[src/rtl/seq_alu_pkg.sv]
// Shared opcodes and FSM state encodings for the sequential ALU.
package seq_alu_pkg;

    localparam logic [1:0] OP_ADD = 2'b00;
    localparam logic [1:0] OP_SUB = 2'b01;
    localparam logic [1:0] OP_MUL = 2'b10;
    localparam logic [1:0] OP_DIV = 2'b11;

    typedef enum logic [1:0] {
        ST_IDLE = 2'd0,
        ST_BUSY = 2'd1,
        ST_DONE = 2'd2
    } state_t;

endpackage

[src/rtl/seq_alu_iter.sv]
// One combinational iteration: shift-add multiply step or restoring-divide step.
module seq_alu_iter
    import seq_alu_pkg::*;
#(
    parameter int WIDTH = 8
) (
    input  logic [1:0]         op_i,
    input  logic [2*WIDTH-1:0] acc_i,
    input  logic [2*WIDTH-1:0] opa_i,
    input  logic [WIDTH-1:0]   opb_i,
    output logic [2*WIDTH-1:0] acc_o,
    output logic [2*WIDTH-1:0] opa_o,
    output logic [WIDTH-1:0]   opb_o
);

    logic [WIDTH:0] shifted;
    logic           take;

    always_comb begin
        // Divide: partial remainder picks up the next dividend bit, MSB first
        shifted = {acc_i[WIDTH-1:0], opa_i[WIDTH-1]};
        take    = (shifted >= {1'b0, opb_i});
        acc_o   = acc_i;
        opa_o   = opa_i;
        opb_o   = opb_i;
        if (op_i == OP_MUL) begin
            acc_o = acc_i + (opb_i[0] ? opa_i : '0);
            opa_o = {opa_i[2*WIDTH-2:0], 1'b0};
            opb_o = {1'b0, opb_i[WIDTH-1:1]};
        end else begin
            acc_o = {{(WIDTH-1){1'b0}}, (take ? (shifted - {1'b0, opb_i}) : shifted)};
            opa_o = {{WIDTH{1'b0}}, opa_i[WIDTH-2:0], take};
        end
    end

endmodule

[src/rtl/seq_alu.sv]
// Multi-cycle unsigned ALU: single-cycle ADD/SUB, iterative MUL/DIV, valid/ready on both sides.
module seq_alu
    import seq_alu_pkg::*;
#(
    parameter int WIDTH = 8
) (
    input  logic               clk,
    input  logic               rst,
    input  logic               in_valid,
    output logic               in_ready,
    input  logic [1:0]         op,
    input  logic [WIDTH-1:0]   a,
    input  logic [WIDTH-1:0]   b,
    output logic               out_valid,
    input  logic               out_ready,
    output logic [2*WIDTH-1:0] result,
    output logic               flag_carry,
    output logic               flag_zero,
    output logic               flag_dbz
);

    localparam int CW = $clog2(WIDTH);

    state_t             state_q, state_d;
    logic [CW-1:0]      cnt_q, cnt_d;
    logic [1:0]         op_q, op_d;
    logic [2*WIDTH-1:0] acc_q, acc_d, opa_q, opa_d;
    logic [WIDTH-1:0]   opb_q, opb_d;
    logic [2*WIDTH-1:0] result_q, result_d;
    logic               carry_q, carry_d, zero_q, zero_d, dbz_q, dbz_d;
    logic               out_valid_q, out_valid_d;

    logic [2*WIDTH-1:0] acc_nx, opa_nx;
    logic [WIDTH-1:0]   opb_nx;
    logic [WIDTH:0]     sum_ext, diff_ext;

    assign sum_ext  = {1'b0, a} + {1'b0, b};
    assign diff_ext = {1'b0, a} - {1'b0, b};

    seq_alu_iter #(.WIDTH(WIDTH)) u_iter (
        .op_i  (op_q),
        .acc_i (acc_q),
        .opa_i (opa_q),
        .opb_i (opb_q),
        .acc_o (acc_nx),
        .opa_o (opa_nx),
        .opb_o (opb_nx)
    );

    assign in_ready   = (state_q == ST_IDLE) && rst;
    assign out_valid  = out_valid_q;
    assign result     = result_q;
    assign flag_carry = carry_q;
    assign flag_zero  = zero_q;
    assign flag_dbz   = dbz_q;

    always_comb begin
        state_d     = state_q;
        cnt_d       = cnt_q;
        op_d        = op_q;
        acc_d       = acc_q;
        opa_d       = opa_q;
        opb_d       = opb_q;
        result_d    = result_q;
        carry_d     = carry_q;
        zero_d      = zero_q;
        dbz_d       = dbz_q;
        out_valid_d = out_valid_q;
        case (state_q)
            ST_IDLE: begin
                if (in_valid) begin
                    op_d  = op;
                    acc_d = '0;
                    opa_d = {{WIDTH{1'b0}}, a};
                    opb_d = b;
                    cnt_d = '0;
                    if (op == OP_ADD || op == OP_SUB) begin
                        state_d     = ST_DONE;
                        out_valid_d = 1'b1;
                        dbz_d       = 1'b0;
                        if (op == OP_ADD) begin
                            result_d = {{(WIDTH-1){1'b0}}, sum_ext};
                            carry_d  = sum_ext[WIDTH];
                            zero_d   = (sum_ext[WIDTH-1:0] == '0);
                        end else begin
                            result_d = {{WIDTH{1'b0}}, diff_ext[WIDTH-1:0]};
                            carry_d  = diff_ext[WIDTH];
                            zero_d   = (diff_ext[WIDTH-1:0] == '0);
                        end
                    end else if (op == OP_DIV && b == '0) begin
                        state_d     = ST_DONE;
                        out_valid_d = 1'b1;
                        result_d    = {a, {WIDTH{1'b1}}};
                        carry_d     = 1'b0;
                        zero_d      = 1'b0;
                        dbz_d       = 1'b1;
                    end else begin
                        state_d = ST_BUSY;
                    end
                end
            end
            ST_BUSY: begin
                acc_d = acc_nx;
                opa_d = opa_nx;
                opb_d = opb_nx;
                cnt_d = cnt_q + CW'(1);
                if (cnt_q == CW'(WIDTH-1)) begin
                    // Last iteration's outputs go straight into the result register
                    state_d     = ST_DONE;
                    cnt_d       = '0;
                    out_valid_d = 1'b1;
                    carry_d     = 1'b0;
                    dbz_d       = 1'b0;
                    if (op_q == OP_MUL) begin
                        result_d = acc_nx;
                        zero_d   = (acc_nx == '0);
                    end else begin
                        result_d = {acc_nx[WIDTH-1:0], opa_nx[WIDTH-1:0]};
                        zero_d   = (opa_nx[WIDTH-1:0] == '0);
                    end
                end
            end
            ST_DONE: begin
                if (out_ready) begin
                    state_d     = ST_IDLE;
                    out_valid_d = 1'b0;
                end
            end
            default: state_d = ST_IDLE;
        endcase
    end

    always_ff @(posedge clk) begin
        if (!rst) begin
            state_q     <= ST_IDLE;
            cnt_q       <= '0;
            op_q        <= OP_ADD;
            acc_q       <= '0;
            opa_q       <= '0;
            opb_q       <= '0;
            result_q    <= '0;
            carry_q     <= 1'b0;
            zero_q      <= 1'b0;
            dbz_q       <= 1'b0;
            out_valid_q <= 1'b0;
        end else begin
            state_q     <= state_d;
            cnt_q       <= cnt_d;
            op_q        <= op_d;
            acc_q       <= acc_d;
            opa_q       <= opa_d;
            opb_q       <= opb_d;
            result_q    <= result_d;
            carry_q     <= carry_d;
            zero_q      <= zero_d;
            dbz_q       <= dbz_d;
            out_valid_q <= out_valid_d;
        end
    end

endmodule

[config.mk]
export PLATFORM = asap7
export DESIGN_NAME = seq_alu
export DESIGN_NICKNAME = d
export VERILOG_FILES = /design/src/rtl/seq_alu_pkg.sv /design/src/rtl/seq_alu_iter.sv /design/src/rtl/seq_alu.sv
export SDC_FILE = /design/constraint.sdc
export NUM_CORES = 1
export LEC_CHECK = 0
export BUFFER_PORTS_ARGS = -buffer_cell BUFx2_ASAP7_75t_R
export CAP_MARGIN = 25
export CORE_ASPECT_RATIO = 1.75
export CORE_MARGIN = 0.75
export CORE_UTILIZATION = 56
export CORNER = TC
export CTS_CLUSTER_SIZE = 25
export DETAILED_ROUTE_END_ITERATION = 7
export PLACE_DENSITY = 0.83
export SKIP_LAST_GASP = 1
export SYNTH_ARGS = -nofsm -noshare
export SYNTH_HDL_FRONTEND = slang
export SYNTH_SLANG_ARGS = --single-unit
[constraint.sdc]
# times in ps, capacitances in fF
create_clock -name clk -period 510 [get_ports clk]
set_input_delay 25.5 -clock clk [delete_from_list [all_inputs] [get_ports clk]]
set_output_delay 25.5 -clock clk [all_outputs]
set_load 3 [all_outputs]
[asap7_excerpts/config.mk]
# Excerpt of asap7/config.mk
# The design's config.mk overrides what is set with ?=.
export DONT_USE_CELLS          = *x1p*_ASAP7* *xp*_ASAP7*
export DONT_USE_CELLS          += SDF* ICG*
export IO_PLACER_H             ?= M4
export IO_PLACER_V             ?= M5
export MIN_ROUTING_LAYER       ?= M2
export MIN_CLK_ROUTING_LAYER   ?= M4
export MAX_ROUTING_LAYER       ?= M7
[asap7_excerpts/tech.lef]
# Excerpt of asap7/lef/asap7_tech_1x_201209.lef
LAYER M2
  TYPE ROUTING ;
  DIRECTION HORIZONTAL ;
  WIDTH 0.018 ;
  PITCH 0.045 0.036 ;
END M2
LAYER M3
  TYPE ROUTING ;
  DIRECTION VERTICAL ;
  PITCH 0.036 ;
  WIDTH 0.018 ;
END M3
LAYER M4
  TYPE ROUTING ;
  DIRECTION HORIZONTAL ;
  PITCH 0.048 ;
  WIDTH 0.024 ;
END M4
LAYER M5
  TYPE ROUTING ;
  DIRECTION VERTICAL ;
  PITCH 0.048 ;
  WIDTH 0.024 ;
END M5
LAYER M6
  TYPE ROUTING ;
  DIRECTION HORIZONTAL ;
  PITCH 0.064 ;
  WIDTH 0.032 ;
END M6
LAYER M7
  TYPE ROUTING ;
  DIRECTION VERTICAL ;
  PITCH 0.064 ;
  WIDTH 0.032 ;
  TYPE ROUTING ;
  DIRECTION VERTICAL ;
END M7
# Excerpt of asap7/lef/asap7sc7p5t_28_R_1x_220121a.lef
SITE asap7sc7p5t
  CLASS CORE ;
  SIZE 0.054 BY 0.270 ;
END asap7sc7p5t
[asap7_excerpts/setRC.tcl]
# Excerpt of asap7/setRC.tcl
# kohm/um and fF/um, for estimates until the routed wires are extracted.
set_layer_rc -layer M2 -resistance 4.62311E-02 -capacitance 1.84542E-01
set_layer_rc -layer M3 -resistance 3.63251E-02 -capacitance 1.53955E-01
set_layer_rc -layer M4 -resistance 2.03083E-02 -capacitance 1.89434E-01
set_layer_rc -layer M5 -resistance 1.93005E-02 -capacitance 1.71593E-01
set_layer_rc -layer M6 -resistance 1.18619E-02 -capacitance 1.76146E-01
set_layer_rc -layer M7 -resistance 1.25311E-02 -capacitance 1.47030E-01
set_wire_rc -signal -resistance 3.23151E-02 -capacitance 1.73323E-01
set_wire_rc -clock -resistance 5.13971E-02 -capacitance 1.44549E-01
[asap7_excerpts/cells.lib]
/* An excerpt, not the whole library; the values are those that the flow read. It holds, for a
   selection of cell families, the type with the most instances after synthesis. It also covers part
   of the worst setup path after synthesis. Delay tables are given for some arcs of that path. The
   other tables are samples, cut to their first index points. Units and nominal conditions, the same
   in each file, are given once. Other cells, attributes and tables are omitted. */
/* asap7/lib/NLDM/asap7sc7p5t_AO_RVT_TT_nldm_211120.lib.gz */
library (asap7sc7p5t_AO_RVT_TT_nldm_211120) {
  delay_model : table_lookup;
  capacitive_load_unit (1,ff);
  leakage_power_unit : "1pW";
  time_unit : "1ps";
  voltage_unit : "1V";
  input_threshold_pct_fall : 50;
  input_threshold_pct_rise : 50;
  nom_temperature : 25;
  nom_voltage : 0.7;
  output_threshold_pct_fall : 50;
  output_threshold_pct_rise : 50;
  slew_lower_threshold_pct_fall : 10;
  slew_lower_threshold_pct_rise : 10;
  slew_upper_threshold_pct_fall : 90;
  slew_upper_threshold_pct_rise : 90;
  operating_conditions (PVT_0P7V_25C) {
    process : 1;
    temperature : 25;
    voltage : 0.7;
  }
  lu_table_template (delay_template_7x7_x1) {
    variable_1 : input_net_transition;
    variable_2 : total_output_net_capacitance;
  }
  power_lut_template (power_template_7x7_x1) {
    variable_1 : input_transition_time;
    variable_2 : total_output_net_capacitance;
  }
  cell (AO21x1_ASAP7_75t_R) {
    area : 0.08748;
    leakage_power () {
      value : 121.333;
    }
    pin (Y) {
      direction : output;
      function : "(A1 * A2) + (B)";
      timing () {
        related_pin : "A2";
        timing_sense : positive_unate;
        timing_type : combinational;
        cell_fall (delay_template_7x7_x1) {
          index_1 ("5, 10, 20, 40, 80, 160, 320");
          index_2 ("0.72, 1.44, 2.88, 5.76, 11.52, 23.04, 46.08");
          values ( \
            "18.8993, 21.9158, 27.1458, 36.7926, 55.5609, 92.9036, 167.492", \
            "20.3209, 23.341, 28.467, 38.1198, 56.8965, 94.2451, 168.837", \
            "23.3386, 26.3504, 31.5679, 41.2373, 60.0472, 97.4092, 171.982", \
            "28.2761, 31.4172, 36.8163, 46.514, 65.2414, 102.576, 177.176", \
            "35.1346, 38.3814, 43.853, 53.7463, 72.7057, 110.02, 184.604", \
            "44.605, 48.0888, 53.7249, 63.6852, 82.6602, 120.276, 195.039", \
            "57.8188, 61.7924, 67.9445, 78.1838, 97.1148, 134.594, 209.28" \
          );
        }
      }
      internal_power () {
        related_pin : "B";
        when : "(!A1 * !A2)";
        rise_power (power_template_7x7_x1) {
          index_1 ("5, 10, 20");
          index_2 ("0.72, 1.44");
          values ( \
            "0.101072, 0.105126", \
            "0.096912, 0.100737", \
            "0.092836, 0.0960597" \
          );
        }
      }
    }
    pin (A1) {
      direction : input;
      capacitance : 0.556025;
      rise_capacitance : 0.556025;
      fall_capacitance : 0.547479;
    }
    pin (A2) {
      direction : input;
      capacitance : 0.57002;
      rise_capacitance : 0.57002;
      fall_capacitance : 0.56961;
    }
    pin (B) {
      direction : input;
      capacitance : 0.570737;
      rise_capacitance : 0.56451;
      fall_capacitance : 0.570737;
    }
  }
}
/* asap7/lib/NLDM/asap7sc7p5t_INVBUF_RVT_TT_nldm_220122.lib.gz */
library (asap7sc7p5t_INVBUF_RVT_TT_nldm_211120) {
  cell (INVx1_ASAP7_75t_R) {
    area : 0.04374;
    leakage_power () {
      value : 51.1588;
    }
    pin (Y) {
      direction : output;
      function : "!A";
    }
    pin (A) {
      direction : input;
      capacitance : 0.619928;
      rise_capacitance : 0.619928;
      fall_capacitance : 0.619647;
    }
  }
}
/* asap7/lib/NLDM/asap7sc7p5t_SEQ_RVT_TT_nldm_220123.lib */
library (asap7sc7p5t_SEQ_RVT_TT_nldm_220123) {
  power_lut_template (passive_power_template_7x1) {
    variable_1 : input_transition_time;
  }
  cell (DFFHQNx1_ASAP7_75t_R) {
    area : 0.2916;
    leakage_power () {
      value : 229.737;
    }
    pin (QN) {
      direction : output;
      function : "IQN";
    }
    pin (CLK) {
      direction : input;
      capacitance : 0.474736;
      rise_capacitance : 0.474467;
      fall_capacitance : 0.474736;
      internal_power () {
        when : "(!D * !QN)";
        fall_power (passive_power_template_7x1) {
          index_1 ("5, 10, 20");
          values ( \
            "0.573837, 0.570405, 0.564506" \
          );
        }
      }
    }
    pin (D) {
      direction : input;
      capacitance : 0.558822;
      rise_capacitance : 0.558822;
      fall_capacitance : 0.555706;
    }
    ff (IQN,IQNN) {
      clocked_on : "CLK";
      next_state : "!D";
    }
  }
}
/* asap7/lib/NLDM/asap7sc7p5t_SIMPLE_RVT_TT_nldm_211120.lib.gz */
library (asap7sc7p5t_SIMPLE_RVT_TT_nldm_211120) {
  lu_table_template (delay_template_7x7_x1) {
    variable_1 : input_net_transition;
    variable_2 : total_output_net_capacitance;
  }
  cell (NOR3x1_ASAP7_75t_R) {
    area : 0.16038;
    pin (Y) {
      direction : output;
      function : "(!A * !B * !C)";
      timing () {
        related_pin : "C";
        timing_sense : negative_unate;
        timing_type : combinational;
        cell_fall (delay_template_7x7_x1) {
          index_1 ("5, 10, 20, 40, 80, 160, 320");
          index_2 ("0.72, 1.44, 2.88, 5.76, 11.52, 23.04, 46.08");
          values ( \
            "11.7411, 14.3339, 19.2922, 28.8843, 47.8116, 85.3838, 160.303", \
            "13.4164, 16.0082, 21.0258, 30.6595, 49.614, 87.1854, 162.123", \
            "16.862, 19.4781, 24.4035, 34.028, 52.8064, 90.4229, 165.378", \
            "22.7289, 25.9402, 31.5475, 41.219, 59.9413, 97.4665, 172.352", \
            "30.9844, 35.3639, 42.6859, 54.9793, 74.7082, 112.016, 186.539", \
            "42.6988, 48.478, 58.1734, 74.6701, 100.455, 141.363, 215.753", \
            "59.802, 67.2251, 80.3702, 102.63, 137.595, 191.352, 274.536" \
          );
        }
      }
    }
    pin (A) {
      direction : input;
      capacitance : 1.31584;
      rise_capacitance : 1.31584;
      fall_capacitance : 1.31276;
    }
    pin (B) {
      direction : input;
      capacitance : 1.27821;
      rise_capacitance : 1.22697;
      fall_capacitance : 1.27821;
    }
    pin (C) {
      direction : input;
      capacitance : 1.2352;
      rise_capacitance : 1.17855;
      fall_capacitance : 1.2352;
    }
  }
}
[Word-level counts from Yosys, hierarchy flattened]
Index checks and enable logic that the tools add are counted.
Word-level totals
  register bits after elaboration: 67
  output and inout bits: 21
  word-level logic and storage cells: 94
  input bits: 22
Cells by class
  muxes and demuxes: 48
  reduce and logical (&&, ||, !) cells: 18
  magnitude comparators: 1
  eq/ne operators: 11
  add/subtract/negate cells: 5
Operators with widths (count)
  16-bit two-way mux: 10
  16-bit one-hot mux with 2 select lines: 3
  8-bit logical NOT: 4
  9-bit two-way mux: 2
  1-bit two-way mux: 17
  16-bit adder: 1
  16-bit logical NOT: 1
  8-bit two-way mux: 2
  8-bit one-hot mux with 2 select lines: 1
  2-bit two-way mux: 5
  8-bit by 8-bit adder with 9-bit output: 1
  9-bit by 8-bit >= comparator with 1-bit output: 1
  8-bit by 8-bit subtractor with 9-bit output: 1
  9-bit by 8-bit subtractor with 9-bit output: 1
  2-bit != test (second input constant): 4
  2-bit equality test (second input constant): 3
  3-bit two-way mux: 2
  1-bit one-hot mux with 2 select lines: 3
  2-bit one-hot mux with 3 select lines: 1
  3-bit one-hot mux with 2 select lines: 1
  3-bit AND reduction: 2
  5-bit AND reduction: 1
  2-bit by 1-bit equality test with 1-bit output (second input constant): 2
  2-bit logical NOT: 2
  10 further kinds: 12

[Logic depth before layout (Yosys ltp)]
  depth after elaboration: 7
  gate-level depth with buffers: 17
  mapped depth without buffers: 17

[Modules after synthesis]
From an unflattened synthesis, not the netlist that was laid out.
Unflattened totals
  cells, all modules: 904
  area total of the unflattened synthesis: 102.337 µm²
Modules (own cells, without submodules)
  seq_alu: seq. area each 19.537 µm², times used 1, area an instance 65.420 µm², cells an instance 552
  seq_alu_iter: seq. area each 0.000 µm², times used 1, area an instance 36.917 µm², cells an instance 352

[Worst setup path after synthesis]
OpenSTA, ideal clock, no wires.
  path type: flip-flop to flip-flop
  start: register opb_q[0]
  end: register zero_q, in the netlist flag_zero
  stages on the path, launching flop included: 16
  path slack: -31.3 ps
  required time: 492.6 ps
  period minus slack after synthesis: 541.3 ps
  library setup time: 17.4 ps
  arrival time: 523.9 ps
  buffers on the path: 4
  cell sequence: DFFHQNx1 -> BUFx6f -> BUFx3 -> BUFx3 -> BUFx2 -> NOR2x1 -> FAx1 -> NOR3x1 -> AO221x1 -> AO32x2 -> AO21x1 -> XNOR2x1 -> AOI211x1 -> AND5x1 -> AND5x1 -> OA21x2
On the way
  word-level cells in the longest chain between the ends: 7
  elaborated cells on any way between the ends: 12
  classes of those cells: add/sub: 2; order compare: 1; mux: 7; reduce/logical: 2
RTL lines
  start: declaration: line seq_alu.sv:28  | logic [WIDTH-1:0] opb_q, opb_d;
  start signal: assignment: line seq_alu.sv:152  | opb_q <= opb_d;
  16-bit two-way mux (tied with other cells): line seq_alu_iter.sv:27  | acc_o = acc_i + (opb_i[0] ? opa_i : '0);
  16-bit adder or 9-bit two-way mux (tied branches): line seq_alu_iter.sv:27, seq_alu_iter.sv:31
  16-bit two-way mux: line seq_alu_iter.sv:26  | if (op_i == OP_MUL) begin
  16-bit logical NOT: line seq_alu.sv:116  | zero_d = (acc_nx == '0);
  1-bit two-way mux (*): line seq_alu.sv:114  | if (op_q == OP_MUL) begin
  1-bit two-way mux (*): line seq_alu.sv:107  | if (cnt_q == CW'(WIDTH-1)) begin
  1-bit one-hot mux with 2 select lines (*): line seq_alu.sv:69  | case (state_q)
  end signal: assignment: line seq_alu.sv:155  | zero_q <= zero_d;
  end: declaration: line seq_alu.sv:30  | logic carry_q, carry_d, zero_q, zero_d, dbz_q, dbz_d;
Every way passes the cells marked *; elsewhere a longest branch is shown, timed or not. The select of a mux whose other input is x is not followed.
A chain may end at the register's enable or synchronous reset.

[Final worst setup path]
Ends and elaborated chain as after synthesis.

[Cells and area after synthesis, for the excerpt's cell types]
Instances and area
  INVx1: count 85, area of all instances 3.718 µm²
  DFFHQNx1: count 67, area of all instances 19.537 µm²
  AO21x1: count 50, area of all instances 4.374 µm²
  NOR3x1: count 5, area of all instances 0.802 µm²
  other types (42): count 538, area of all instances 61.367 µm²
  all cells: count 745, area of all instances 89.798 µm²

[Worst setup path after synthesis, arc by arc]
OpenSTA, ideal clock, no wires.
Launch
  path type: flip-flop to flip-flop
  launch clock arrival: 0.0 ps
Arc by arc
  DFFHQNx1: pins CLK to QN, edge in and out rise to rise, input transition 0.0 ps, load capacitance 1.20 fF, arc delay 48.4 ps, output arrival 48.4 ps
  BUFx6f: pins A to Y, edge in and out rise to rise, input transition 22.5 ps, load capacitance 6.01 fF, arc delay 23.0 ps, output arrival 71.4 ps
  BUFx3: pins A to Y, edge in and out rise to rise, input transition 13.4 ps, load capacitance 7.52 fF, arc delay 27.2 ps, output arrival 98.6 ps
  BUFx3: pins A to Y, edge in and out rise to rise, input transition 26.1 ps, load capacitance 6.96 fF, arc delay 30.2 ps, output arrival 128.8 ps
  BUFx2: pins A to Y, edge in and out rise to rise, input transition 24.7 ps, load capacitance 8.74 fF, arc delay 38.8 ps, output arrival 167.6 ps
  NOR2x1: pins A to Y, edge in and out rise to fall, input transition 41.9 ps, load capacitance 2.00 fF, arc delay 24.7 ps, output arrival 192.3 ps
  FAx1: pins B to CON, edge in and out fall to rise, input transition 25.9 ps, load capacitance 3.94 fF, arc delay 52.7 ps, output arrival 245.0 ps
  NOR3x1: pins C to Y, edge in and out rise to fall, input transition 87.4 ps, load capacitance 0.48 fF, arc delay 30.6 ps, output arrival 275.6 ps
  AO221x1: pins C to Y, edge in and out fall to fall, input transition 28.8 ps, load capacitance 1.48 fF, arc delay 38.9 ps, output arrival 314.5 ps
  AO32x2: pins A1 to Y, edge in and out fall to fall, input transition 17.4 ps, load capacitance 3.47 fF, arc delay 42.4 ps, output arrival 356.9 ps
  AO21x1: pins A2 to Y, edge in and out fall to fall, input transition 21.7 ps, load capacitance 1.52 fF, arc delay 27.1 ps, output arrival 383.9 ps
  XNOR2x1: pins B to Y, edge in and out fall to fall, input transition 15.1 ps, load capacitance 2.04 fF, arc delay 25.3 ps, output arrival 409.2 ps
  AOI211x1: pins A2 to Y, edge in and out fall to rise, input transition 19.7 ps, load capacitance 0.47 fF, arc delay 14.9 ps, output arrival 424.1 ps
  AND5x1: pins B to Y, edge in and out rise to rise, input transition 18.1 ps, load capacitance 0.47 fF, arc delay 38.5 ps, output arrival 462.6 ps
  AND5x1: pins C to Y, edge in and out rise to rise, input transition 14.6 ps, load capacitance 0.58 fF, arc delay 39.9 ps, output arrival 502.5 ps
  OA21x2: pins A2 to Y, edge in and out rise to rise, input transition 15.6 ps, load capacitance 0.56 fF, arc delay 21.4 ps, output arrival 523.9 ps
End of the path
  arrival time: 523.9 ps
  required time: 492.6 ps
  path slack: -31.3 ps

==> run summary <==
FFs w/ async S/R, synth: 0%
Reg clk slew, reported paths: 25 ps
crit path DAT: 547 ps
wire per inst: 2.403 um
Final Hold Viols: 0
hold depth: 3
area grow syn2layout: 6.170%
crit-path cells: OR3x1, INVx1, FAx1, AOI221x1, AO221x1, AO32x2, AO211x2, AO211x2, OA21x2, AND4x1, AND5x1, OA21x2
worst path bufs/invs: 1
Mapped Cells: 745
fin cells: 889
f_max: 2.030 GHz
WP depth: 12
clock skew: 4.727 ps
n_diodes: 0
first-pass GRT wire length: 3337 um
post-route cell area: 95.34 sq um
Slew Limit Headroom: 42.84%
PortBufs: 42
adder-cell share of the synthesized area: 5.748%
Syn Nets: 782
post-synthesis xor/xnor area fraction: 7.923%
Tot GR Track Use: 13.06%
Syn. warnings: 1
post-synthesis sequential area ratio: 21.76%
Tmin final: 492.6 ps
share of layout cells above drive strength 1: 40.03%
Layout fillers: 831
CP Class: reg2reg
Synth Register Bits: 67
Max stage delay on crit path: 83 ps
post-cts resize count: 0
VDD IR-drop max: 0.002159 V
Hold WC Path Type: in2reg
r2r worst-path depth: 12
Final Cycle Share: 96.59%
placed cell count: 869
Max Slew Vio Count: 0
Total Die Area: 202.1 sq um
total leakage power: 84.43 nW
cell row count: 61
CP Data Required Time: 565 ps
simple-gate share of the synthesized area: 23.28%
Hold WS: 11.11 ps
HPWL Detailed: 1670 um
mapped cell area: 89.80 sq um
H-tree depth: 3
initial DRC count: 188
CTS tree: built
Pwr Density: 5516 nW/um^2
RSZ-0062 raised after global routing: no
final wirelength: 2136 um
post-route ant nets: 0
Worst Tran Pin Value: 182.9 ps
status: finished clean
Crit. End Element: flip-flop
largest net degree at the start of global routing: 55
nets@finish: 799
largest family of logic cells by synthesized area: compound AO/OA/AOI/OAI gates
maximum fanout along the worst path: 9
Unique masters post-synth: 46
Clock Path Buffers: 2
max-cap viol count: 0
total CTS buffers: 9
compound-cell area share of the yosys netlist: 31.40%
Main synth FF type: DFFHQNx1
vias per inst: 7.812
CP delay by family, top: compound AO/OA/AOI/OAI gates
I/O pin count: 43
Core Region: 157.4 sq um
DRC viols: 0
total gr overflow: 0
Die H: 18.25 um
Worst-Skew Late Latency: 66 ps
Vias: 6945
clk root buf: BUFx4
crit start category: flip-flop
First-pass DRT Iterations: 4
Die Wd: 11.07 um
TNS Setup: 0 ps
Syn Area/Cell: 0.1205 sq um
Crit-path slowest cell: DFFHQNx2
endpoints failing setup: 0
Initial Util: 57.04%
TritonCTS Sinks: 67
RD Place Congestion: 0.6575
placed inst area: 93.17 sq um
number of global-route vias before repair: 6577
## cells in the mapped netlist (24+ instances only)
| master | instances | area (sq um) |
|---|---|---|
| DFFHQNx1 | 67 | 19.54 |
| INVx1 | 85 | 3.718 |
| NOR2x1 | 29 | 2.537 |
| OR2x2 | 24 | 2.100 |
| AND2x2 | 44 | 3.849 |
| OA211x2 | 39 | 4.549 |
| BUFx2 | 42 | 3.062 |
| AO21x1 | 50 | 4.374 |
| OA21x2 | 40 | 4.082 |
| XNOR2x2 | 27 | 4.330 |
| OR3x1 | 26 | 2.274 |
| NAND2x1 | 40 | 3.499 |
| AND3x1 | 35 | 3.062 |
## where the power goes
group | leakage, nW | internal [mW] | switching, mW | total (mW)
Clock | 2.37 | 0.0590 | 0.0637 | 0.123
Combinational | 67.1 | 0.0944 | 0.120 | 0.214
Sequential | 15.0 | 0.175 | 0.0140 | 0.189
## per-stage QoR
stage	setup WS, ps	utilization (%)	total power, mW
after floorplan	1.355	-	0.3773
after global placement	24.19	59.18	0.4045
after detailed placement	16.72	59.18	0.4071
after CTS	21.87	60.56	0.5242
after global routing	6.368	60.56	0.5402
final	17.39	60.56	0.5259
## routing by layer
metal  up-vias  global-route usage [%]  wire (um)
M6           0                       0          0
M1        2597                       -          -
M7           -                       0          0
M3         490                   30.60       1232
M2        3749                   23.43        600
M5           0                   6.851        154
M4         109                   1.814        149
## cells by family (layout without fill, tap and decap cells)
family / Yosys count / after routing
buf+inv: 147 / 169
compound gates: 228 / 228
flops: 67 / 67
simple gates: 228 / 228
xor+xnor: 44 / 44
fa+ha+maj: 31 / 31
## cells in the final DEF (no fill, tap or decap), types with 4 or more instances in the layout
cell type / n
AND2x2: 44
AND3x1: 35
AND4x1: 7
AND5x1: 4
AO21x1: 50
AO221x1: 13
AO31x2: 4
AO32x1: 6
AOI211x1: 15
AOI21x1: 11
AOI221x1: 4
AOI22x1: 4
BUFx2: 46
BUFx3: 18
BUFx4: 9
DFFHQNx1: 66
FAx1: 15
INVx1: 85
MAJx2: 16
NAND2x1: 40
NOR2x1: 29
NOR3x1: 5
OA211x2: 39
OA21x2: 40
OAI21x1: 12
OAI22x1: 14
OR2x2: 24
OR3x1: 26
OR4x1: 10
XNOR2x1: 4
XNOR2x2: 27
XOR2x2: 13
## registers in the layout (all words and copies together), names as in the netlist, 2 cells and up
signal   cells
op_q         2
opb_q        8
cnt_q        3
result      16
opa_q       16
acc_q       16
state_q      2
## path summary, 6_finish.rpt
kind,from,end,slack [ps]
worst min-delay path,op[0],op_q[0],11
worst min register to register,result[2],result[2],59
worst max-delay path,opb_q[0],flag_zero,17
worst max register to register,opb_q[0],flag_zero,17
## tightest hold or removal path: stages
cell and delay, ps:
BUFx2 15, BUFx2 20, OA211x2 31
## repair_timing
item	in CTS	in global routing
endpoints found under the hold margin	3	0
setup buffers	0	0
hold buffers	4	0
## cell type report
cell class                 instances  area, sq um  share of cell area, %
multi-input combinational        531        61.38                  64.38
sequential                        67        19.55                  20.51
timing repair buffer              65        5.074                  5.322
inverter                          88        3.893                  4.083
tap                              122        3.558                  3.731
clock buffer                      13        1.560                  1.636
clock inverter                     3       0.3208                 0.3364
No activity file was read; power rests on OpenSTA's default activity.
